This run uses the ASAP7 PDK with modified .lib files. The gates' delay, capacitance and power values were changed, so the results differ from those of the original ASAP7. The other PDK files (.lef, .gds, wire RC) are unchanged.

`config.mk`:
```
export PLATFORM = asap7
export DESIGN_NAME = mod_sub_resolve_flat
export DESIGN_NICKNAME = d
export VERILOG_FILES = /design/src/rtl/mod_sub_resolve_if.sv /design/src/rtl/mod_sub_resolve.sv /design/src/flat_wrapper.sv
export SDC_FILE = /design/constraint.sdc
export NUM_CORES = 1
export LEC_CHECK = 0
export BUFFER_PORTS_ARGS = -buffer_cell BUFx2_ASAP7_75t_R
export CAP_MARGIN = 20
export CORE_MARGIN = 1.5
export CORE_UTILIZATION = 59
export CORNER = TC
export DETAILED_ROUTE_END_ITERATION = 10
export GPL_ROUTABILITY_DRIVEN = 0
export PLACE_DENSITY = 0.86
export SYNTH_ARGS = -nofsm -noshare
export SYNTH_HDL_FRONTEND = slang
export SYNTH_SLANG_ARGS = --single-unit
export TC_NLDM_LIB_FILES = /design/modified/asap7sc7p5t_AO_RVT_TT_nldm_211120.lib /design/modified/asap7sc7p5t_INVBUF_RVT_TT_nldm_220122.lib /design/modified/asap7sc7p5t_OA_RVT_TT_nldm_211120.lib /design/modified/asap7sc7p5t_SIMPLE_RVT_TT_nldm_211120.lib /design/modified/asap7sc7p5t_SEQ_RVT_TT_nldm_220123.lib
```
`constraint.sdc`:
```
# times in ps, capacitances in fF
create_clock -name clk -period 860 [get_ports clk]
set_input_delay 43 -clock clk [delete_from_list [all_inputs] [get_ports clk]]
set_output_delay 43 -clock clk [all_outputs]
set_load 1 [all_outputs]
```
`src/rtl/mod_sub_resolve_if.sv`:
```
// mod_sub_resolve_if
//
// Purpose:
//   Bundles the handshake and data signals of the stage-2 modular subtractor
//   resolver so that stage 1, the resolver and downstream logic share one bus.
//
// Modports:
//   master : the side that feeds stage-1 words and consumes resolved words
//            (drives in_valid/in_sign/in_result_A/in_result_B/out_ready/err_clr)
//   slave  : the resolver itself
//            (drives in_ready/out_valid/out_data/out_err/err_count)
//
// Parameters:
//   DATA_WIDTH    residue width
//   ERR_CNT_WIDTH width of the saturating fault counter

interface mod_sub_resolve_if #(
    parameter int DATA_WIDTH    = 18,
    parameter int ERR_CNT_WIDTH = 16
);
    logic                     in_valid;
    logic                     in_ready;
    logic                     in_sign;
    logic [DATA_WIDTH-1:0]    in_result_A;
    logic [DATA_WIDTH-1:0]    in_result_B;
    logic                     out_valid;
    logic                     out_ready;
    logic [DATA_WIDTH-1:0]    out_data;
    logic                     out_err;
    logic                     err_clr;
    logic [ERR_CNT_WIDTH-1:0] err_count;

    modport master (
        output in_valid, in_sign, in_result_A, in_result_B, out_ready, err_clr,
        input  in_ready, out_valid, out_data, out_err, err_count
    );

    modport slave (
        input  in_valid, in_sign, in_result_A, in_result_B, out_ready, err_clr,
        output in_ready, out_valid, out_data, out_err, err_count
    );
endinterface

```
`src/rtl/mod_sub_resolve.sv`:
```
// mod_sub_resolve
//
// Purpose:
//   Stage-2 resolver of the two-stage modular subtractor. Picks the canonical
//   residue from the stage-1 dual-result word, flags fault signatures, and
//   delivers {residue, fault} through a 2-entry valid/ready buffer so that
//   downstream backpressure never stalls stage 1 in the middle of a word.
//
// Ports:
//   clk          rising-edge clock
//   reset        asynchronous, active-high reset
//   bus (slave)  in_valid/in_ready/in_sign/in_result_A/in_result_B  stage-1 side
//                out_valid/out_ready/out_data/out_err                downstream side
//                err_clr/err_count                                   fault counter
//
// Parameters:
//   DATA_WIDTH    residue width (stage-1 raw difference is DATA_WIDTH+1 bits)
//   MODULUS       channel modulus, 1 < MODULUS < 2^DATA_WIDTH
//   ERR_CNT_WIDTH width of the saturating fault counter
//
// Build option:
//   MOD_SUB_CONSIST_CHECK_EN  when defined, also flags words whose two lanes
//                             do not differ by exactly MODULUS.

module mod_sub_resolve #(
    parameter int          DATA_WIDTH    = 18,
    parameter int unsigned MODULUS       = 177147,
    parameter int          ERR_CNT_WIDTH = 16
) (
    input logic              clk,
    input logic              reset,
    mod_sub_resolve_if.slave bus
);

    localparam logic [DATA_WIDTH-1:0] MOD_W = MODULUS[DATA_WIDTH-1:0];

    logic [DATA_WIDTH-1:0]    w_sel;
    logic                     w_range_fault;
    logic                     w_consist_fault;
    logic                     w_err;
    logic                     w_push;
    logic                     w_pop;
    logic [1:0]               w_count_next;

    logic [DATA_WIDTH-1:0]    r_mem_data [2];
    logic [1:0]               r_mem_err;
    logic                     r_wr_ptr;
    logic                     r_rd_ptr;
    logic [1:0]               r_count;
    logic                     r_in_ready;
    logic [ERR_CNT_WIDTH-1:0] r_err_count;

    // A negative raw difference means the modulus-corrected lane holds the residue.
    assign w_sel         = bus.in_sign ? bus.in_result_B : bus.in_result_A;
    assign w_range_fault = (w_sel >= MOD_W);

`ifdef MOD_SUB_CONSIST_CHECK_EN
    // Both lanes come from the same A-B, so they must differ by exactly the modulus.
    logic [DATA_WIDTH-1:0] w_lane_diff;
    assign w_lane_diff     = bus.in_result_B - bus.in_result_A;
    assign w_consist_fault = (w_lane_diff != MOD_W);
`else
    assign w_consist_fault = 1'b0;
`endif

    assign w_err  = w_range_fault | w_consist_fault;
    assign w_push = bus.in_valid && r_in_ready;
    assign w_pop  = (r_count != 2'd0) && bus.out_ready;

    // Next occupancy; push+pop together leaves it unchanged.
    always_comb begin
        w_count_next = r_count;
        case ({w_push, w_pop})
            2'b10:   w_count_next = r_count + 2'd1;
            2'b01:   w_count_next = r_count - 2'd1;
            default: w_count_next = r_count;
        endcase
    end

    // Storage: the write slot never equals the head slot while the buffer is
    // non-empty, so the presented head stays stable under backpressure.
    always_ff @(posedge clk or posedge reset) begin
        if (reset) begin
            r_mem_data[0] <= '0;
            r_mem_data[1] <= '0;
            r_mem_err     <= '0;
        end else if (w_push) begin
            r_mem_data[r_wr_ptr] <= w_sel;
            r_mem_err[r_wr_ptr]  <= w_err;
        end
    end

    // Pointers wrap naturally as 1-bit values; in_ready is registered from the
    // next occupancy so out_ready has no combinational path to in_ready.
    always_ff @(posedge clk or posedge reset) begin
        if (reset) begin
            r_wr_ptr   <= 1'b0;
            r_rd_ptr   <= 1'b0;
            r_count    <= 2'd0;
            r_in_ready <= 1'b1;
        end else begin
            if (w_push) r_wr_ptr <= ~r_wr_ptr;
            if (w_pop)  r_rd_ptr <= ~r_rd_ptr;
            r_count    <= w_count_next;
            r_in_ready <= (w_count_next < 2'd2);
        end
    end

    // Saturating fault counter; a clear wins over a same-cycle increment.
    always_ff @(posedge clk or posedge reset) begin
        if (reset) begin
            r_err_count <= '0;
        end else if (bus.err_clr) begin
            r_err_count <= '0;
        end else if (w_push && w_err && (r_err_count != '1)) begin
            r_err_count <= r_err_count + ERR_CNT_WIDTH'(1);
        end
    end

    assign bus.in_ready  = r_in_ready;
    assign bus.out_valid = (r_count != 2'd0);
    assign bus.out_data  = r_mem_data[r_rd_ptr];
    assign bus.out_err   = r_mem_err[r_rd_ptr];
    assign bus.err_count = r_err_count;

endmodule

```
`src/flat_wrapper.sv`:
```
// flat-port wrapper written by rule: the top's interface ports become plain ports
module mod_sub_resolve_flat 
#(
    parameter int          DATA_WIDTH    = 18,
    parameter int unsigned MODULUS       = 177147,
    parameter int          ERR_CNT_WIDTH = 16
)
  (clk, reset, bus_in_valid, bus_in_sign, bus_in_result_A, bus_in_result_B, bus_out_ready, bus_err_clr, bus_in_ready, bus_out_valid, bus_out_data, bus_out_err, bus_err_count);
  mod_sub_resolve_if #(.DATA_WIDTH(DATA_WIDTH), .ERR_CNT_WIDTH(ERR_CNT_WIDTH)) bus_i ();
  input logic clk;
  input logic reset;
  input wire logic [$bits(bus_i.in_valid)-1:0] bus_in_valid;
  input wire logic [$bits(bus_i.in_sign)-1:0] bus_in_sign;
  input wire logic [$bits(bus_i.in_result_A)-1:0] bus_in_result_A;
  input wire logic [$bits(bus_i.in_result_B)-1:0] bus_in_result_B;
  input wire logic [$bits(bus_i.out_ready)-1:0] bus_out_ready;
  input wire logic [$bits(bus_i.err_clr)-1:0] bus_err_clr;
  output wire logic [$bits(bus_i.in_ready)-1:0] bus_in_ready;
  output wire logic [$bits(bus_i.out_valid)-1:0] bus_out_valid;
  output wire logic [$bits(bus_i.out_data)-1:0] bus_out_data;
  output wire logic [$bits(bus_i.out_err)-1:0] bus_out_err;
  output wire logic [$bits(bus_i.err_count)-1:0] bus_err_count;
  assign bus_i.in_valid = bus_in_valid;
  assign bus_i.in_sign = bus_in_sign;
  assign bus_i.in_result_A = bus_in_result_A;
  assign bus_i.in_result_B = bus_in_result_B;
  assign bus_i.out_ready = bus_out_ready;
  assign bus_i.err_clr = bus_err_clr;
  assign bus_in_ready = bus_i.in_ready;
  assign bus_out_valid = bus_i.out_valid;
  assign bus_out_data = bus_i.out_data;
  assign bus_out_err = bus_i.out_err;
  assign bus_err_count = bus_i.err_count;
  mod_sub_resolve #(.DATA_WIDTH(DATA_WIDTH), .MODULUS(MODULUS), .ERR_CNT_WIDTH(ERR_CNT_WIDTH)) u_core (.clk(clk), .reset(reset), .bus(bus_i));
endmodule
```
`asap7_excerpts/config.mk`:
```
# Excerpt of asap7/config.mk
# A value set with ?= is a default, which the design's own settings replace.
export DONT_USE_CELLS          = *x1p*_ASAP7* *xp*_ASAP7*
export DONT_USE_CELLS          += SDF* ICG*
export IO_PLACER_H             ?= M4
export IO_PLACER_V             ?= M5
export PLACE_DENSITY ?= 0.60
export MIN_ROUTING_LAYER       ?= M2
export MIN_CLK_ROUTING_LAYER   ?= M4
export MAX_ROUTING_LAYER       ?= M7
```
`asap7_excerpts/tech.lef`:
```
# Excerpt of asap7/lef/asap7_tech_1x_201209.lef
LAYER M2
  TYPE ROUTING ;
  DIRECTION HORIZONTAL ;
  WIDTH 0.018 ;
  PITCH 0.045 0.036 ;
END M2
LAYER M3
  TYPE ROUTING ;
  DIRECTION VERTICAL ;
  PITCH 0.036 ;
  WIDTH 0.018 ;
END M3
LAYER M4
  TYPE ROUTING ;
  DIRECTION HORIZONTAL ;
  PITCH 0.048 ;
  WIDTH 0.024 ;
END M4
LAYER M5
  TYPE ROUTING ;
  DIRECTION VERTICAL ;
  PITCH 0.048 ;
  WIDTH 0.024 ;
END M5
LAYER M6
  TYPE ROUTING ;
  DIRECTION HORIZONTAL ;
  PITCH 0.064 ;
  WIDTH 0.032 ;
END M6
LAYER M7
  TYPE ROUTING ;
  DIRECTION VERTICAL ;
  PITCH 0.064 ;
  WIDTH 0.032 ;
  TYPE ROUTING ;
  DIRECTION VERTICAL ;
END M7
# Excerpt of asap7/lef/asap7sc7p5t_28_R_1x_220121a.lef
SITE asap7sc7p5t
  CLASS CORE ;
  SIZE 0.054 BY 0.270 ;
END asap7sc7p5t
```
`asap7_excerpts/setRC.tcl`:
```
# Excerpt of asap7/setRC.tcl
# kohm/um and fF/um, for estimates until the routed wires are extracted.
set_layer_rc -layer M2 -resistance 4.62311E-02 -capacitance 1.84542E-01
set_layer_rc -layer M3 -resistance 3.63251E-02 -capacitance 1.53955E-01
set_layer_rc -layer M4 -resistance 2.03083E-02 -capacitance 1.89434E-01
set_layer_rc -layer M5 -resistance 1.93005E-02 -capacitance 1.71593E-01
set_layer_rc -layer M6 -resistance 1.18619E-02 -capacitance 1.76146E-01
set_layer_rc -layer M7 -resistance 1.25311E-02 -capacitance 1.47030E-01
set_wire_rc -signal -resistance 3.23151E-02 -capacitance 1.73323E-01
set_wire_rc -clock -resistance 5.13971E-02 -capacitance 1.44549E-01
```
`asap7_excerpts/modified/cells.lib`:
```
/* Modified .lib (not the original ASAP7 values) */
/* An excerpt, not the whole library; the values are the modified ones that the flow read. Cells:
   for some kinds of gate, the type with the most total area after synthesis of the first run. It
   also covers part of the worst setup path after synthesis of the first run. Some of that path's
   arcs have their delay table, with only the index points near the path's slews and loads. Of an
   arc's conditions, only those that set its delay on the path are kept. Further tables are
   examples, with their first few index points only. Units and nominal conditions, the same in each
   file, are given once. Everything else is left out. */
/* /design/modified/asap7sc7p5t_AO_RVT_TT_nldm_211120.lib (modified) */
library (asap7sc7p5t_AO_RVT_TT_nldm_211120) {
  delay_model : table_lookup;
  capacitive_load_unit (1,ff);
  leakage_power_unit : "1pW";
  time_unit : "1ps";
  voltage_unit : "1V";
  nom_voltage : 0.7;
  lu_table_template (delay_template_7x7_x1) {
    variable_1 : input_net_transition;
    variable_2 : total_output_net_capacitance;
  }
  cell (AO21x1_ASAP7_75t_R) {
    area : 0.08748;
    leakage_power () {
      value : 213.546;
    }
    pin (Y) {
      direction : output;
      function : "(A1 * A2) + (B)";
      max_capacitance : 46.08;
    }
    pin (A1) {
      direction : input;
      capacitance : 0.467061;
    }
    pin (A2) {
      direction : input;
      capacitance : 0.478817;
    }
    pin (B) {
      direction : input;
      capacitance : 0.479419;
    }
  }
  cell (AOI21x1_ASAP7_75t_R) {
    area : 0.11664;
    pin (Y) {
      direction : output;
      function : "(!A1 * !B) + (!A2 * !B)";
      max_capacitance : 23.04;
      timing () {
        related_pin : "A2";
        timing_sense : negative_unate;
        timing_type : combinational;
        cell_rise (delay_template_7x7_x1) {
          index_1 ("5, 10, 20");
          index_2 ("0.36, 0.72");
          values ( \
            "9.60973, 11.1762", \
            "11.1235, 12.6709", \
            "13.5913, 15.3868" \
          );
        }
      }
    }
    pin (A1) {
      direction : input;
      capacitance : 0.934517;
    }
    pin (A2) {
      direction : input;
      capacitance : 0.809163;
    }
    pin (B) {
      direction : input;
      capacitance : 0.952871;
    }
  }
}
/* /design/modified/asap7sc7p5t_INVBUF_RVT_TT_nldm_220122.lib (modified) */
library (asap7sc7p5t_INVBUF_RVT_TT_nldm_211120) {
  lu_table_template (delay_template_7x7_x1) {
    variable_1 : input_net_transition;
    variable_2 : total_output_net_capacitance;
  }
  cell (BUFx2_ASAP7_75t_R) {
    area : 0.0729;
    leakage_power () {
      value : 256.481;
    }
    pin (Y) {
      direction : output;
      function : "A";
      max_capacitance : 92.16;
    }
    pin (A) {
      direction : input;
      capacitance : 0.475508;
    }
  }
  cell (BUFx3_ASAP7_75t_R) {
    area : 0.08748;
    pin (Y) {
      direction : output;
      function : "A";
      max_capacitance : 92.16;
      timing () {
        related_pin : "A";
        timing_sense : positive_unate;
        timing_type : combinational;
        cell_fall (delay_template_7x7_x1) {
          index_1 ("5, 10, 20");
          index_2 ("2.88, 5.76");
          values ( \
            "12.0747, 14.4803", \
            "13.1625, 15.5671", \
            "15.5113, 17.9026" \
          );
        }
      }
    }
    pin (A) {
      direction : input;
      capacitance : 0.560335;
    }
  }
  cell (INVx1_ASAP7_75t_R) {
    area : 0.04374;
    leakage_power () {
      value : 111.015;
    }
    pin (Y) {
      direction : output;
      function : "!A";
      max_capacitance : 46.08;
      timing () {
        related_pin : "A";
        timing_sense : negative_unate;
        timing_type : combinational;
        cell_rise (delay_template_7x7_x1) {
          index_1 ("5, 10, 20");
          index_2 ("0.72, 1.44, 2.88");
          values ( \
            "6.69994, 9.54601, 15.1082", \
            "8.43838, 11.2674, 16.7935", \
            "11.2454, 14.8105, 20.5297" \
          );
        }
      }
    }
    pin (A) {
      direction : input;
      capacitance : 0.626127;
    }
  }
}
/* /design/modified/asap7sc7p5t_OA_RVT_TT_nldm_211120.lib (modified) */
library (asap7sc7p5t_OA_RVT_TT_nldm_211120) {
  lu_table_template (delay_template_7x7_x1) {
    variable_1 : input_net_transition;
    variable_2 : total_output_net_capacitance;
  }
  power_lut_template (power_template_7x7_x1) {
    variable_1 : input_transition_time;
    variable_2 : total_output_net_capacitance;
  }
  cell (OA211x2_ASAP7_75t_R) {
    area : 0.11664;
    pin (Y) {
      direction : output;
      function : "(A1 * B * C) + (A2 * B * C)";
      max_capacitance : 92.16;
      timing () {
        related_pin : "B";
        timing_sense : positive_unate;
        timing_type : combinational;
        when : "(A1 * A2 * C)";
        cell_fall (delay_template_7x7_x1) {
          index_1 ("10, 20");
          index_2 ("1.44, 2.88");
          values ( \
            "43.8341, 48.6449", \
            "47.7616, 52.5492" \
          );
        }
      }
    }
    pin (A1) {
      direction : input;
      capacitance : 0.488092;
    }
    pin (A2) {
      direction : input;
      capacitance : 0.516908;
    }
    pin (B) {
      direction : input;
      capacitance : 0.393812;
    }
    pin (C) {
      direction : input;
      capacitance : 0.404454;
    }
  }
  cell (OA21x2_ASAP7_75t_R) {
    area : 0.10206;
    leakage_power () {
      value : 298.741;
    }
    pin (Y) {
      direction : output;
      function : "(A1 * B) + (A2 * B)";
      max_capacitance : 92.16;
      timing () {
        related_pin : "B";
        timing_sense : positive_unate;
        timing_type : combinational;
        when : "(A1 * !A2)";
        cell_rise (delay_template_7x7_x1) {
          index_1 ("10, 20, 40");
          index_2 ("1.44, 2.88, 5.76");
          values ( \
            "27.3029, 31.6773, 39.285", \
            "30.0266, 34.394, 41.9878", \
            "34.8613, 39.2818, 46.9422" \
          );
        }
      }
      internal_power () {
        related_pin : "B";
        when : "(!A1 * A2)";
        rise_power (power_template_7x7_x1) {
          index_1 ("5, 10");
          index_2 ("1.44, 2.88");
          values ( \
            "0.151036, 0.158335", \
            "0.147816, 0.154895" \
          );
        }
      }
    }
    pin (A1) {
      direction : input;
      capacitance : 0.554684;
    }
    pin (A2) {
      direction : input;
      capacitance : 0.584891;
    }
    pin (B) {
      direction : input;
      capacitance : 0.572654;
    }
  }
}
/* /design/modified/asap7sc7p5t_SIMPLE_RVT_TT_nldm_211120.lib (modified) */
library (asap7sc7p5t_SIMPLE_RVT_TT_nldm_211120) {
  lu_table_template (delay_template_7x7_x1) {
    variable_1 : input_net_transition;
    variable_2 : total_output_net_capacitance;
  }
  power_lut_template (power_template_7x7_x1) {
    variable_1 : input_transition_time;
    variable_2 : total_output_net_capacitance;
  }
  cell (AND2x2_ASAP7_75t_R) {
    area : 0.08748;
    leakage_power () {
      value : 203.709;
    }
    pin (Y) {
      direction : output;
      function : "(A * B)";
      max_capacitance : 92.16;
      timing () {
        related_pin : "A";
        timing_sense : positive_unate;
        timing_type : combinational;
        cell_rise (delay_template_7x7_x1) {
          index_1 ("5, 10, 20");
          index_2 ("1.44, 2.88, 5.76");
          values ( \
            "12.9503, 15.3383, 19.4872", \
            "13.7575, 16.1383, 20.3033", \
            "15.296, 17.6728, 21.8271" \
          );
        }
      }
    }
    pin (A) {
      direction : input;
      capacitance : 0.405994;
    }
    pin (B) {
      direction : input;
      capacitance : 0.44211;
    }
  }
  cell (NAND2x1_ASAP7_75t_R) {
    area : 0.08748;
    leakage_power () {
      value : 118.606;
    }
    pin (Y) {
      direction : output;
      function : "(!A) + (!B)";
      max_capacitance : 46.08;
      timing () {
        related_pin : "A";
        timing_sense : negative_unate;
        timing_type : combinational;
        cell_rise (delay_template_7x7_x1) {
          index_1 ("5, 10");
          index_2 ("0.72, 1.44, 2.88");
          values ( \
            "7.1602, 9.2055, 13.1947", \
            "8.34382, 10.4563, 14.4322" \
          );
        }
      }
      internal_power () {
        related_pin : "B";
        rise_power (power_template_7x7_x1) {
          index_1 ("5, 10");
          index_2 ("0.72, 1.44, 2.88");
          values ( \
            "0.176444, 0.183463, 0.189148", \
            "0.169503, 0.175002, 0.181363" \
          );
        }
      }
    }
    pin (A) {
      direction : input;
      capacitance : 0.950576;
    }
    pin (B) {
      direction : input;
      capacitance : 0.950718;
    }
  }
  cell (NOR2x1_ASAP7_75t_R) {
    area : 0.08748;
    leakage_power () {
      value : 120.632;
    }
    pin (Y) {
      direction : output;
      function : "(!A * !B)";
      max_capacitance : 46.08;
      timing () {
        related_pin : "A";
        timing_sense : negative_unate;
        timing_type : combinational;
        cell_rise (delay_template_7x7_x1) {
          index_1 ("5, 10, 20");
          index_2 ("0.72, 1.44");
          values ( \
            "5.88756, 7.66735", \
            "6.84139, 8.63524", \
            "8.3558, 10.3519" \
          );
        }
      }
    }
    pin (A) {
      direction : input;
      capacitance : 0.781061;
    }
    pin (B) {
      direction : input;
      capacitance : 0.7934;
    }
  }
  cell (OR3x1_ASAP7_75t_R) {
    area : 0.08748;
    leakage_power () {
      value : 115.58;
    }
    pin (Y) {
      direction : output;
      function : "(A) + (B) + (C)";
      max_capacitance : 46.08;
    }
    pin (A) {
      direction : input;
      capacitance : 0.573764;
    }
    pin (B) {
      direction : input;
      capacitance : 0.53647;
    }
    pin (C) {
      direction : input;
      capacitance : 0.536748;
    }
  }
  cell (OR4x1_ASAP7_75t_R) {
    area : 0.10206;
    pin (Y) {
      direction : output;
      function : "(A) + (B) + (C) + (D)";
      max_capacitance : 46.08;
      timing () {
        related_pin : "D";
        timing_sense : positive_unate;
        timing_type : combinational;
        cell_fall (delay_template_7x7_x1) {
          index_1 ("20, 40");
          index_2 ("0.72, 1.44, 2.88");
          values ( \
            "39.549, 43.6281, 50.2253", \
            "42.9612, 47.0284, 53.5922" \
          );
        }
      }
    }
    pin (A) {
      direction : input;
      capacitance : 0.57829;
    }
    pin (B) {
      direction : input;
      capacitance : 0.535299;
    }
    pin (C) {
      direction : input;
      capacitance : 0.531344;
    }
    pin (D) {
      direction : input;
      capacitance : 0.550215;
    }
  }
  cell (OR5x1_ASAP7_75t_R) {
    area : 0.11664;
    pin (Y) {
      direction : output;
      function : "(A) + (B) + (C) + (D) + (E)";
      max_capacitance : 46.08;
      timing () {
        related_pin : "B";
        timing_sense : positive_unate;
        timing_type : combinational;
        cell_fall (delay_template_7x7_x1) {
          index_1 ("20, 40");
          index_2 ("1.44, 2.88");
          values ( \
            "48.015, 55.2629", \
            "52.3407, 59.5825" \
          );
        }
      }
    }
    pin (A) {
      direction : input;
      capacitance : 0.501161;
    }
    pin (B) {
      direction : input;
      capacitance : 0.455577;
    }
    pin (C) {
      direction : input;
      capacitance : 0.453966;
    }
    pin (D) {
      direction : input;
      capacitance : 0.454577;
    }
    pin (E) {
      direction : input;
      capacitance : 0.490766;
    }
  }
  cell (TIEHIx1_ASAP7_75t_R) {
    area : 0.04374;
    leakage_power () {
      value : 1.18372;
    }
    pin (H) {
      direction : output;
      function : "1";
    }
  }
  cell (XNOR2x2_ASAP7_75t_R) {
    area : 0.16038;
    leakage_power () {
      value : 279.114;
    }
    pin (Y) {
      direction : output;
      function : "(A * B) + (!A * !B)";
      max_capacitance : 92.16;
      timing () {
        related_pin : "A";
        timing_sense : positive_unate;
        timing_type : combinational;
        when : "B";
        cell_rise (delay_template_7x7_x1) {
          index_1 ("5, 10");
          index_2 ("1.44, 2.88");
          values ( \
            "23.2379, 27.1596", \
            "24.4631, 28.3843" \
          );
        }
      }
    }
    pin (A) {
      direction : input;
      capacitance : 1.06992;
    }
    pin (B) {
      direction : input;
      capacitance : 1.03438;
    }
  }
}
/* /design/modified/asap7sc7p5t_SEQ_RVT_TT_nldm_220123.lib (modified) */
library (asap7sc7p5t_SEQ_RVT_TT_nldm_220123) {
  lu_table_template (delay_template_7x7) {
    variable_1 : input_net_transition;
    variable_2 : total_output_net_capacitance;
  }
  power_lut_template (passive_power_template_7x1) {
    variable_1 : input_transition_time;
  }
  cell (DFFASRHQNx1_ASAP7_75t_R) {
    area : 0.37908;
    leakage_power () {
      value : 579.996;
    }
    pin (QN) {
      direction : output;
      function : "IQN";
      max_capacitance : 46.08;
      timing () {
        related_pin : "CLK";
        timing_sense : non_unate;
        timing_type : rising_edge;
        cell_fall (delay_template_7x7) {
          index_1 ("5, 10");
          index_2 ("1.44, 2.88");
          values ( \
            "68.0156, 78.6428", \
            "70.0337, 80.6661" \
          );
        }
      }
    }
    pin (CLK) {
      direction : input;
      capacitance : 0.467528;
      internal_power () {
        when : "(!D * !RESETN * !SETN * !QN)";
        rise_power (passive_power_template_7x1) {
          index_1 ("5, 10");
          values ( \
            "0.360469, 0.356546" \
          );
        }
      }
    }
    pin (D) {
      direction : input;
      capacitance : 0.567296;
    }
    pin (RESETN) {
      direction : input;
      capacitance : 0.747188;
    }
    pin (SETN) {
      direction : input;
      capacitance : 1.09024;
    }
    ff (IQN,IQNN) {
      clear : "!SETN";
      clocked_on : "CLK";
      next_state : "!D";
      preset : "!RESETN";
    }
  }
}
```
The following results are with the modified .lib, not the original.
# Cells and area after synthesis of the first run, for the excerpt's cell types
# lib_cell count total_area_um2
set synth_cells_by_type {}
lappend synth_cells_by_type {DFFASRHQNx1 59 22.366}
lappend synth_cells_by_type {OA21x2 62 6.328}
lappend synth_cells_by_type {NAND2x1 71 6.211}
lappend synth_cells_by_type {AO21x1 32 2.799}
lappend synth_cells_by_type {AND2x2 23 2.012}
lappend synth_cells_by_type {INVx1 43 1.881}
lappend synth_cells_by_type {BUFx2 19 1.385}
lappend synth_cells_by_type {NOR2x1 8 0.700}
lappend synth_cells_by_type {XNOR2x2 3 0.481}
lappend synth_cells_by_type {OR3x1 4 0.350}
lappend synth_cells_by_type {AOI21x1 2 0.233}
lappend synth_cells_by_type {OA211x2 2 0.233}
lappend synth_cells_by_type {OR5x1 2 0.233}
lappend synth_cells_by_type {OR4x1 2 0.204}
lappend synth_cells_by_type {BUFx3 1 0.087}
lappend synth_cells_by_type {TIEHIx1 1 0.044}
lappend synth_cells_by_type {{other types (11)} 36 4.228}
lappend synth_cells_by_type {{all cells} 370 49.776}

# Worst setup path after synthesis of the first run, arc by arc
# No wires, ideal clock.
dict set report synth_path_start {
  kind {register to register}
  launch_clk_at_ps 0.0
}
# lib_cell pins edges in_slew_ps fanout output_load_fF cell_delay_ps
set synth_arcs {}
lappend synth_arcs {DFFASRHQNx1 CLK->QN rise->fall 0.0 3 1.87 69.2}
lappend synth_arcs {OR5x1 B->Y fall->fall 36.1 3 1.91 53.9}
lappend synth_arcs {OR5x1 E->Y fall->fall 25.0 3 2.13 57.3}
lappend synth_arcs {OR4x1 D->Y fall->fall 26.5 1 0.39 38.8}
lappend synth_arcs {OA211x2 B->Y fall->fall 12.0 1 1.07 43.4}
lappend synth_arcs {BUFx6f A->Y fall->fall 17.0 9 6.34 14.6}
lappend synth_arcs {BUFx3 A->Y fall->fall 7.7 10 5.37 14.7}
lappend synth_arcs {AOI21x1 A2->Y fall->rise 10.6 1 0.57 12.2}
lappend synth_arcs {OA21x2 B->Y rise->rise 15.4 1 0.57 26.1}
dict set report synth_path_end {
  arrival_time_ps 330.1
  t_required_ps 836.9
  slack_ps 506.8
}

The following results are with the modified .lib, not the original.
==> reports/metrics.csv, run 1 <==
metric,value,unit
status,completed,
finalHoldViolations,0,
antenna_left,0,
drc,0,
netlist_instances,370,
die_area,148.5,µm²
cts_tree,done,
cts_root_buffer,BUFx2,
vias_per_cell,6.483,
hold_class,primary input to asynchronous set/reset pin,
m2_length,329,µm
crit_path_max_incr_delay,88,ps
grt_max_degree,60,
finalSetupTns,0,ps
routed_wl,975,µm
wl_per_cell,1.714,µm
dr.first_iter.drc_count,93,
num_vias,3689,
area.growth.synth_to_final,20.09,%
htree_num_levels,3,
dp_hpwl,739.8,µm
max-slew-margin-rel,27.65,%
drt-pass1-iter-count,3,
rsz0062_at_grt,false,
grt_use_total,8.124,%
ys_warn_count,1,
fin_hold_ws,17.40,ps
cts_resized,0,
initial_core_util,61.22,%
yosysSeqAreaShare,44.93,%
fin_skew,3.680,ps
drv_slew,0,
total_power,0.0003959,W
numCtsBuffers,9,
grt_overflow_total,0,
irDropWorstVdd,0.002005,V
end_kind,flop,
drv_cap,0,
path_delay_family,compound AO/OA/AOI/OAI gates,
slowest_stage,OA211x2,
setup_viol,0,
fin_crit_sh,48.01,%
final_cell_mix,"BUFx2 (87), NAND2x1 (71), OA21x2 (62), DFFASRHQNx1 (59), TIEHIx1 (59)",
p_leak,70.30,nW
crit_fanout,27,
dr_wl_m3,469,µm
critical_path_buf_inv_count,0,
cp_cell_sequence,OR5x1 -> OR5x1 -> OR4x1 -> OA211x2 -> AO31x2 -> OA211x2,
power_density,6623,nW/µm²
fin_crit,412.9,ps
synthesis.area,49.78,µm²
num_rows,33,
clk_path_buf_depth,2,
io_buffers,78,
clk_latency,37,ps
crit_required,890,ps
io_pins,79,
avgSynthCellArea,0.1345,µm²
max_slew.worst_pin.slew,231.5,ps
fmax,2422,MHz
cp.arrival,443,ps
synth_cell_type_count,27,
core_area,81.31,µm²
final_common_cell,BUFx2,
cts.reportedPaths.clkPinSlew,19,ps
n_antenna_cell,0,
die_w,12.19,µm
hold_buffers,0,
startpoint_type,flop,
fin_nets,540,
wl_m4,117,µm
cts_setup_buffers,0,
drive_above_1_share,38.37,%
grt_pass1_wl,1602,µm
grt_pass1_vias,3476,
crit_type,flop to flop,
chipHeight,12.19,µm
synth-seq-cells,59,
cts.sinks,59,
layout make-up:
type,instances,area (µm²)
Clock buffer,12,1.006
Clock inverter,4,0.2770
Fill cell,451,21.53
Inverter,43,1.895
Multi-Input combinational cell,246,23.87
Sequential cell,59,22.37
Tap cell,66,1.925
Tie cell,59,2.581
Timing Repair Buffer,80,5.861
worst reg2reg max path, stage by stage (launching register included):
cell and delay, ps:
DFFASRHQNx1 79, OR5x1 57, OR5x1 59, OR4x1 41
OA211x2 88, AO31x2 42, OA211x2 41
metal layers:
| layer | track usage [%] | vias up | part of all wire, % |
|---|---|---|---|
| M4 | 2.553 | 58 | 12 |
| M7 | 0 | - | 0 |
| M3 | 15.76 | 252 | 48 |
| M2 | 17.92 | 1967 | 34 |
| M6 | 0 | 0 | 0 |
| M1 | - | 1412 | - |
| M5 | 3.724 | 0 | 6.1 |
registers in the layout, summed over array words and instances, names as in the netlist:
| signal | count |
|---|---|
| u_core.bus.in_ready | 1 |
| u_core.r_wr_ptr | 1 |
| u_core.bus.err_count | 16 |
| u_core.r_count | 2 |
| u_core.r_mem_err | 2 |
| u_core.r_mem_data | 36 |
| u_core.r_rd_ptr | 1 |
stage by stage:
stage / cells / setup slack [ps] / instance area, µm² / utilization, %
5_1_grt: 569 / 436.1 / 59.78 / 73.52
3_3_place_gp: 553 / 442.9 / 58.50 / 71.94
3_5_place_dp: 553 / 438.4 / 58.50 / 71.94
4_1_cts: 569 / 448.6 / 59.78 / 73.52
6_report: 569 / 447.1 / 59.78 / 73.52
2_1_floorplan: 428 / 506.8 / 52.31 / -
report_power, final:
part	leakage, nW	total, W	internal, W	switching (W)
Clock	2.53	0.0000504	0.0000206	0.0000298
Sequential	20.7	0.000184	0.000158	0.0000262
Combinational	47.1	0.000161	0.0000906	0.0000704
Total	70.3	0.000396	0.000269	0.000126
synth_stat cells, drive strengths merged:
master     number  area share (%)
TIEHI           1           0.088
OA21           62              13
AO21           32             5.6
OR4             2            0.41
NAND3           2            0.64
NAND2          71              12
OR2             2            0.35
AND3           14             2.5
XOR2            1            0.32
AND5            3            0.70
XNOR2           3            0.97
AOI21           2            0.47
AO32            4            0.94
OA211           2            0.47
AO31            3             1.4
DFFASRHQN      59              45
NOR3            1            0.32
OR3             4            0.70
BUF            21             3.3
OAI21           1            0.23
AND4            4            0.82
INV            43             3.8
AND2           23             4.0
OR5             2            0.47
NOR2            8             1.4
logic make-up after synthesis:
| family | count (synthesis) | share of synthesized area, % |
|---|---|---|
| compound gates | 106 | 21.85 |
| other cells | 1 | 0.08787 |
| flops | 59 | 44.93 |
| simple gates | 136 | 24.81 |
| xor+xnor | 4 | 1.289 |
| buf+inv | 64 | 7.030 |
path summary, 6_finish.rpt:
| check | startpoint | end | slack [ps] | cells after the start |
|---|---|---|---|---|
| worst max-delay path | u_core.bus.err_count[1] | u_core.bus.err_count[12] | 447 | 6 |
| worst min-delay path | reset | u_core.r_count[1] | 17 | 3 |
| worst max register to register | u_core.bus.err_count[1] | u_core.bus.err_count[12] | 447 | 6 |
| worst min register to register | u_core.r_mem_data[0] | u_core.r_mem_data[0] | 76 | 2 |
| max in group asynchronous | reset | u_core.bus.in_ready | 781 | 3 |
| min in group clk | bus_err_clr | u_core.bus.err_count[11] | 26 | 3 |
No activity file was read; power rests on OpenSTA's default activity.
==> run 2, diff against run 1 <==
Settings changed: ABC_AREA set to 1, CORE_UTILIZATION 59 to 58, PLACE_DENSITY 0.86 to 0.82.
Clock period 860 ps to 400 ps, I/O delays scaled along.
The following results are with the modified .lib, not the original.
==> run 2 against run 1 <==
  * Sequential power up 120%
  * Global-route usage down 0.38 points
  * Non-clock buffer count up 5
  * Core utilization down 5.8 points
  * Synthesized area up 34%
  * Combinational power rose to 2.8 times the previous value
  * Die area up 27%
  * Critical path depth up 3
  * Wire length up 20%
  * Final cell count up 28%
  * Critical path type unchanged
  * Largest power group is now combinational logic
==> reports/metrics.csv, run 2 <==
metric,value,unit,change
cts_tree,done,,unchanged
cp_cell_sequence,INVx4 -> NAND2x1 -> NOR2x2 -> AND3x1 -> AND4x1 -> NOR3x2 -> NOR2x2 -> NAND2x1 -> NAND2x1,,was OR5x1 -> OR5x1 -> OR4x1 -> OA211x2 -> AO31x2 -> OA211x2
hold_buffers,1,,was 0
worst_slack,107.1,ps,was 447.1 ps
num_rows,39,,was 33
grt_pass1_vias,4116,,was 3476
io_pins,79,,unchanged
netlist_instances,515,,was 370
final_common_cell,NOR2x1,,was BUFx2
drv_cap,0,,unchanged
setup_viol,0,,unchanged
async_flop_share,100.0,%,unchanged
critical_path_buf_inv_count,1,,was 0
startpoint_type,flop,,unchanged
drt-pass1-iter-count,4,,was 3
fin_crit_sh,73.23,%,was 48.01%
post-place-ws,116.6,ps,was 438.4 ps
largest_register_ffs,36,,unchanged
area.growth.synth_to_final,14.22,%,was 20.09%
crit_required,417,ps,was 890 ps
cts.sinks,59,,unchanged
fin_nets,687,,was 540
irDropWorstVdd,0.007013,V,was 0.002005 V
power_density,12920,nW/µm²,was 6623 nW/µm²
hold_class,primary input to asynchronous set/reset pin,,unchanged
wl_per_cell,1.604,µm,was 1.714 µm
crit_path_max_incr_delay,78,ps,was 88 ps
status,completed,,unchanged
crit_fanout,17,,was 27
clk_latency,38,ps,was 37 ps
cts_setup_buffers,0,,unchanged
finalSetupTns,0,ps,unchanged
synth-seq-cells,59,,unchanged
core_area,112.6,µm²,was 81.31 µm²
dp_hpwl,923.8,µm,was 739.8 µm
placed_area,74.74,µm²,was 58.50 µm²
htree_num_levels,3,,unchanged
yosysSeqAreaShare,33.50,%,was 44.93%
largest_register,u_core.r_mem_data,,unchanged
drc,0,,unchanged
grt_pass1_wl,1963,µm,was 1602 µm
die_w,13.73,µm,was 12.19 µm
cp.arrival,310,ps,was 443 ps
grt_overflow_total,0,,unchanged
multiInputGateArea,38.87,µm²,was 23.87 µm²
chipHeight,13.73,µm,was 12.19 µm
fmax,3414,MHz,was 2422 MHz
grt_use_total,7.744,%,was 8.124%
dr.first_iter.drc_count,120,,was 93
max-slew-margin-rel,59.19,%,was 27.65%
p_leak,78.98,nW,was 70.30 nW
fin_crit,292.9,ps,was 412.9 ps
initial_core_util,59.30,%,was 61.22%
cts_root_buffer,BUFx4,,was BUFx2
fin_skew,3.173,ps,was 3.680 ps
end_kind,flop,,unchanged
cpMostUsedCell,NAND2x1,,
synth_area_leader_cell,DFFASRHQNx1,,unchanged
final_cell_area,76.25,µm²,was 59.78 µm²
finalNonFillerCells,728,,was 569
n_antenna_cell,0,,unchanged
synthesis.area,66.76,µm²,was 49.78 µm²
drive_above_1_share,31.54,%,was 38.37%
yosysTopAreaCellShare,33.50,%,was 44.93%
io_buffers,78,,unchanged
num_vias,4423,,was 3689
cts_resized,0,,unchanged
finalHoldViolations,0,,unchanged
cts.reportedPaths.clkPinSlew,13,ps,was 19 ps
grt_max_degree,44,,was 60
dp.cells,711,,was 553
numCtsBuffers,9,,unchanged
routed_wl,1168,µm,was 975 µm
slowest_stage,DFFASRHQNx1,,was OA211x2
crit_type,flop to flop,,unchanged
path_delay_family,simple AND/OR/NAND/NOR gates,,was compound AO/OA/AOI/OAI gates
total_power,0.0009849,W,was 0.0003959 W
avgSynthCellArea,0.1296,µm²,was 0.1345 µm²
clk_path_buf_depth,2,,unchanged
rsz0062_at_grt,false,,unchanged
synth.top_cells.by_count,"NOR2x1 (153), DFFASRHQNx1 (59), INVx1 (43)",,"was NAND2x1 (71), OA21x2 (62), DFFASRHQNx1 (59)"
drv_slew,0,,unchanged
final_cell_mix,"NOR2x1 (153), BUFx2 (80), DFFASRHQNx1 (59), TIEHIx1 (59), INVx1 (42)",,"was BUFx2 (87), NAND2x1 (71), OA21x2 (62), DFFASRHQNx1 (59), TIEHIx1 (59)"
synth_cell_type_count,27,,unchanged
fill_cells,607,,was 451
die_area,188.5,µm²,was 148.5 µm²
vias_per_cell,6.076,,was 6.483
ys_warn_count,1,,unchanged
max_slew.worst_pin.slew,130.6,ps,was 231.5 ps
ff_latch_area,22.37,µm²,unchanged
yosysMostFrequentCell,NOR2x1,,was NAND2x1
synth_area_leaders,"DFFASRHQNx1 (34%), NOR2x1 (20%), NOR2x2 (8.3%)",,"was DFFASRHQNx1 (45%), OA21x2 (13%), NAND2x1 (12%)"
synth-main-ff-cell,DFFASRHQNx1,,unchanged
antenna_left,0,,unchanged
-- run 2: cell types whose count changed in the layout (fill, tap and decap cells not counted), moves of 5 or more --
cell	previous run	this run
NOR2x1	8	153
NAND2x1	71	37
AOI21x1	2	20
AO21x1	32	41
OA21x2	62	3
BUFx4	0	9
AND2x2	23	41
XOR2x2	1	6
NOR3x1	1	19
BUFx2	87	80
NOR2x2	0	38
-- run 2: layout make-up --
class / instances / area share (%)
Inverter: 50 / 3.193
Timing Repair Buffer: 85 / 8.241
Clock inverter: 5 / 0.4398
Tap cell: 78 / 2.983
Multi-Input combinational cell: 381 / 50.98
Sequential cell: 59 / 29.33
Clock buffer: 11 / 1.453
Tie cell: 59 / 3.384
-- run 2: path summary, 6_finish.rpt --
kind | from | endpoint | slack [ps] | depth (start not counted)
max | u_core.bus.err_count[2] | u_core.bus.err_count[14] | 107 | 9
min | reset | u_core.r_mem_err[1] | 5 | 3
max reg2reg | u_core.bus.err_count[2] | u_core.bus.err_count[14] | 107 | 9
min reg2reg | u_core.bus.err_count[15] | u_core.bus.err_count[15] | 75 | 3
max in group asynchronous | reset | u_core.bus.err_count[9] | 307 | 4
min in group clk | bus_in_result_B[16] | u_core.r_mem_data[16] | 10 | 4
-- run 2: power by group --
group | total [W] | internal, W | switching, W
Clock | 0.000122 | 0.0000576 | 0.0000641
Combinational | 0.000453 | 0.000250 | 0.000203
Sequential | 0.000410 | 0.000361 | 0.0000489
Total | 0.000985 | 0.000668 | 0.000316
-- run 2: stage by stage --
| step | util, % | hold WS (ps) |
|---|---|---|
| after global placement | 66.38 | 39.04 |
| final | 67.73 | 4.716 |
| after global routing | 67.73 | 6.511 |
| after CTS | 67.73 | 6.997 |
| after detailed placement | 66.38 | 38.91 |
| after floorplan | - | 37.03 |
-- run 2: cells by family after synthesis --
logic type             after synthesis  share of synthesized area (%)
AND/OR/NAND/NOR                    310                          47.28
flip-flops                          59                          33.50
XOR/XNOR                             6                          1.441
AO/OA/AOI/OAI                       65                          9.500
buffers and inverters               74                          8.211
other                                1                        0.06552
-- run 2: worst min-delay path: stages --
cell	delay, ps
BUFx2	9
BUFx2	11
INVx2	43
-- run 2: metal layers --
metal	up-vias	wire [µm]	GRT usage, %
M1	1773	-	-
M2	2367	469	18.31
M3	232	551	14.71
M4	51	105	2.536
M5	0	43	2.456
M6	0	0	0
M7	-	0	0
==> run 3, diff against run 2 <==
Clock period 400 ps to 300 ps, I/O delays scaled along.
The following results are with the modified .lib, not the original.
==> run 3 against run 2 <==
  * Design area grew 0.55%
  * Largest power group unchanged
  * Worst setup slack lost 68 ps
  * Clock skew shrank 0.51 ps
==> reports/metrics.csv, run 3 (synthesis gave the netlist of run 2 again) <==
metric,value,unit,change
status,completed,,unchanged
fin_nets,689,,was 687
grt_max_degree,47,,was 44
hold_class,primary input to flop,,was primary input to asynchronous set/reset pin
wl_m4,118,µm,was 105 µm
finalSetupTns,0,ps,unchanged
hold_buffers,1,,unchanged
routed_wl,1192,µm,was 1168 µm
grt_use_total,7.962,%,was 7.744%
largest_register,u_core.r_mem_data,,unchanged
num_vias,4408,,was 4423
dr_wl_m3,555,µm,was 551 µm
max-slew-margin-rel,55.01,%,was 59.19%
startpoint_type,flop,,unchanged
end_kind,flop,,unchanged
vias_per_cell,6.038,,was 6.076
io_buffers,78,,unchanged
drv_cap,0,,unchanged
final_cell_area,76.68,µm²,was 76.25 µm²
max_slew.worst_pin.slew,144.0,ps,was 130.6 ps
placed_area,75.09,µm²,was 74.74 µm²
die_area,188.5,µm²,unchanged
cts_tree,done,,unchanged
area.growth.synth_to_final,14.85,%,was 14.22%
p_leak,80.38,nW,was 78.98 nW
n_antenna_cell,0,,unchanged
num_rows,39,,unchanged
fin_crit,261.2,ps,was 292.9 ps
fmax,3828,MHz,was 3414 MHz
clk_latency,38,ps,about the same
grt_pass1_vias,4290,,was 4116
cts_setup_buffers,0,,unchanged
htree_num_levels,3,,unchanged
rsz0062_at_grt,false,,unchanged
m2_length,455,µm,was 469 µm
finalHoldViolations,0,,unchanged
cts.reportedPaths.clkPinSlew,13,ps,about the same
crit_fanout,13,,was 17
fill_cells,605,,was 607
final_common_cell,NOR2x1,,unchanged
setup_viol,0,,unchanged
core_area,112.6,µm²,unchanged
drv_slew,0,,unchanged
io_pins,79,,unchanged
crit_type,flop to flop,,unchanged
cp.arrival,279,ps,was 310 ps
cts_root_buffer,BUFx4,,unchanged
fin_skew,2.662,ps,was 3.173 ps
post-place-ws,41.77,ps,was 116.6 ps
cts_resized,0,,unchanged
cts.sinks,59,,unchanged
drc,0,,unchanged
total_power,0.001329,W,was 0.0009849 W
numCtsBuffers,9,,unchanged
clk_path_buf_depth,2,,unchanged
grt_pass1_wl,2012,µm,was 1963 µm
dp_hpwl,942.2,µm,was 923.8 µm
antenna_left,0,,unchanged
largest_register_ffs,36,,unchanged
irDropWorstVdd,0.01012,V,was 0.007013 V
grt_overflow_total,0,,unchanged
drt-pass1-iter-count,4,,unchanged
chipHeight,13.73,µm,unchanged
wl_per_cell,1.633,µm,was 1.604 µm
drive_above_1_share,31.75,%,was 31.54%
final_cell_mix,"NOR2x1 (153), BUFx2 (80), DFFASRHQNx1 (59), TIEHIx1 (59), INVx1 (42)",,unchanged
die_w,13.73,µm,unchanged
power_density,17340,nW/µm²,was 12920 nW/µm²
fin_crit_sh,87.08,%,was 73.23%
initial_core_util,59.30,%,unchanged
worst_slack,38.76,ps,was 107.1 ps
crit_required,318,ps,was 417 ps
dr.first_iter.drc_count,119,,was 120
run 3: cell types whose count changed in the layout (fill, tap and decap cells not counted):
cell and delta:
BUFx3 -1, BUFx4f +1, BUFx6f +3, INVx2 -2
INVx3 +1
run 3: worst max-delay path, cell delays in order (launching register included):
cell and delay [ps]:
DFFASRHQNx1 79, INVx4 15, NAND2x1 11, NOR2x2 10
AND3x1 30, AND4x1 31, NOR3x2 12, NOR2x2 29
NAND2x1 12, NAND2x1 8
run 3: area by class of cell:
class                      count  area (µm²)  share of cell area, %
clock buffer                  12       1.225                  1.597
clock inverter                 4      0.2916                 0.3803
inverter                      50       2.435                  3.176
multi-input combinational    381       38.87                  50.69
sequential                    59       22.37                  29.17
tap                           78       2.274                  2.966
tie                           59       2.581                  3.366
timing repair buffer          87       6.634                  8.652
run 3: worst paths after layout:
kind	start	endpoint	slack (ps)	cells past startpoint
max	u_core.bus.err_count[2]	u_core.bus.err_count[12]	39	9
min	bus_in_result_B[17]	u_core.r_mem_data[35]	5	4
max reg2reg	u_core.bus.err_count[2]	u_core.bus.err_count[12]	39	9
min reg2reg	u_core.bus.err_count[15]	u_core.bus.err_count[15]	76	3
max in group asynchronous	reset	u_core.bus.in_ready	216	3
min in group asynchronous	reset	u_core.bus.err_count[3]	6	3
run 3: layer usage:
layer | vias to the layer above | track usage (%) | part of all wire (%)
M1 | 1777 | - | -
M2 | 2319 | 18.44 | 38
M3 | 242 | 14.93 | 47
M4 | 70 | 2.494 | 9.9
M5 | 0 | 3.345 | 5.3
M6 | 0 | 0 | 0
M7 | - | 0 | 0
run 3: per-stage QoR:
stage,util (%),instances,hold WS (ps)
floorplan,-,573,32.03
global placement,66.69,713,38.32
detailed placement,66.69,713,39.44
CTS,68.10,730,4.751
global route,68.10,730,4.142
finish,68.10,730,4.780
run 3: where the power goes:
part | total, W | switching [W] | leakage, nW | internal [W]
combinational | 0.000610 | 0.000272 | 56.8 | 0.000338
clock | 0.000171 | 0.0000876 | 3.33 | 0.0000834
sequential | 0.000548 | 0.0000668 | 20.3 | 0.000481
total | 0.00133 | 0.000426 | 80.4 | 0.000903
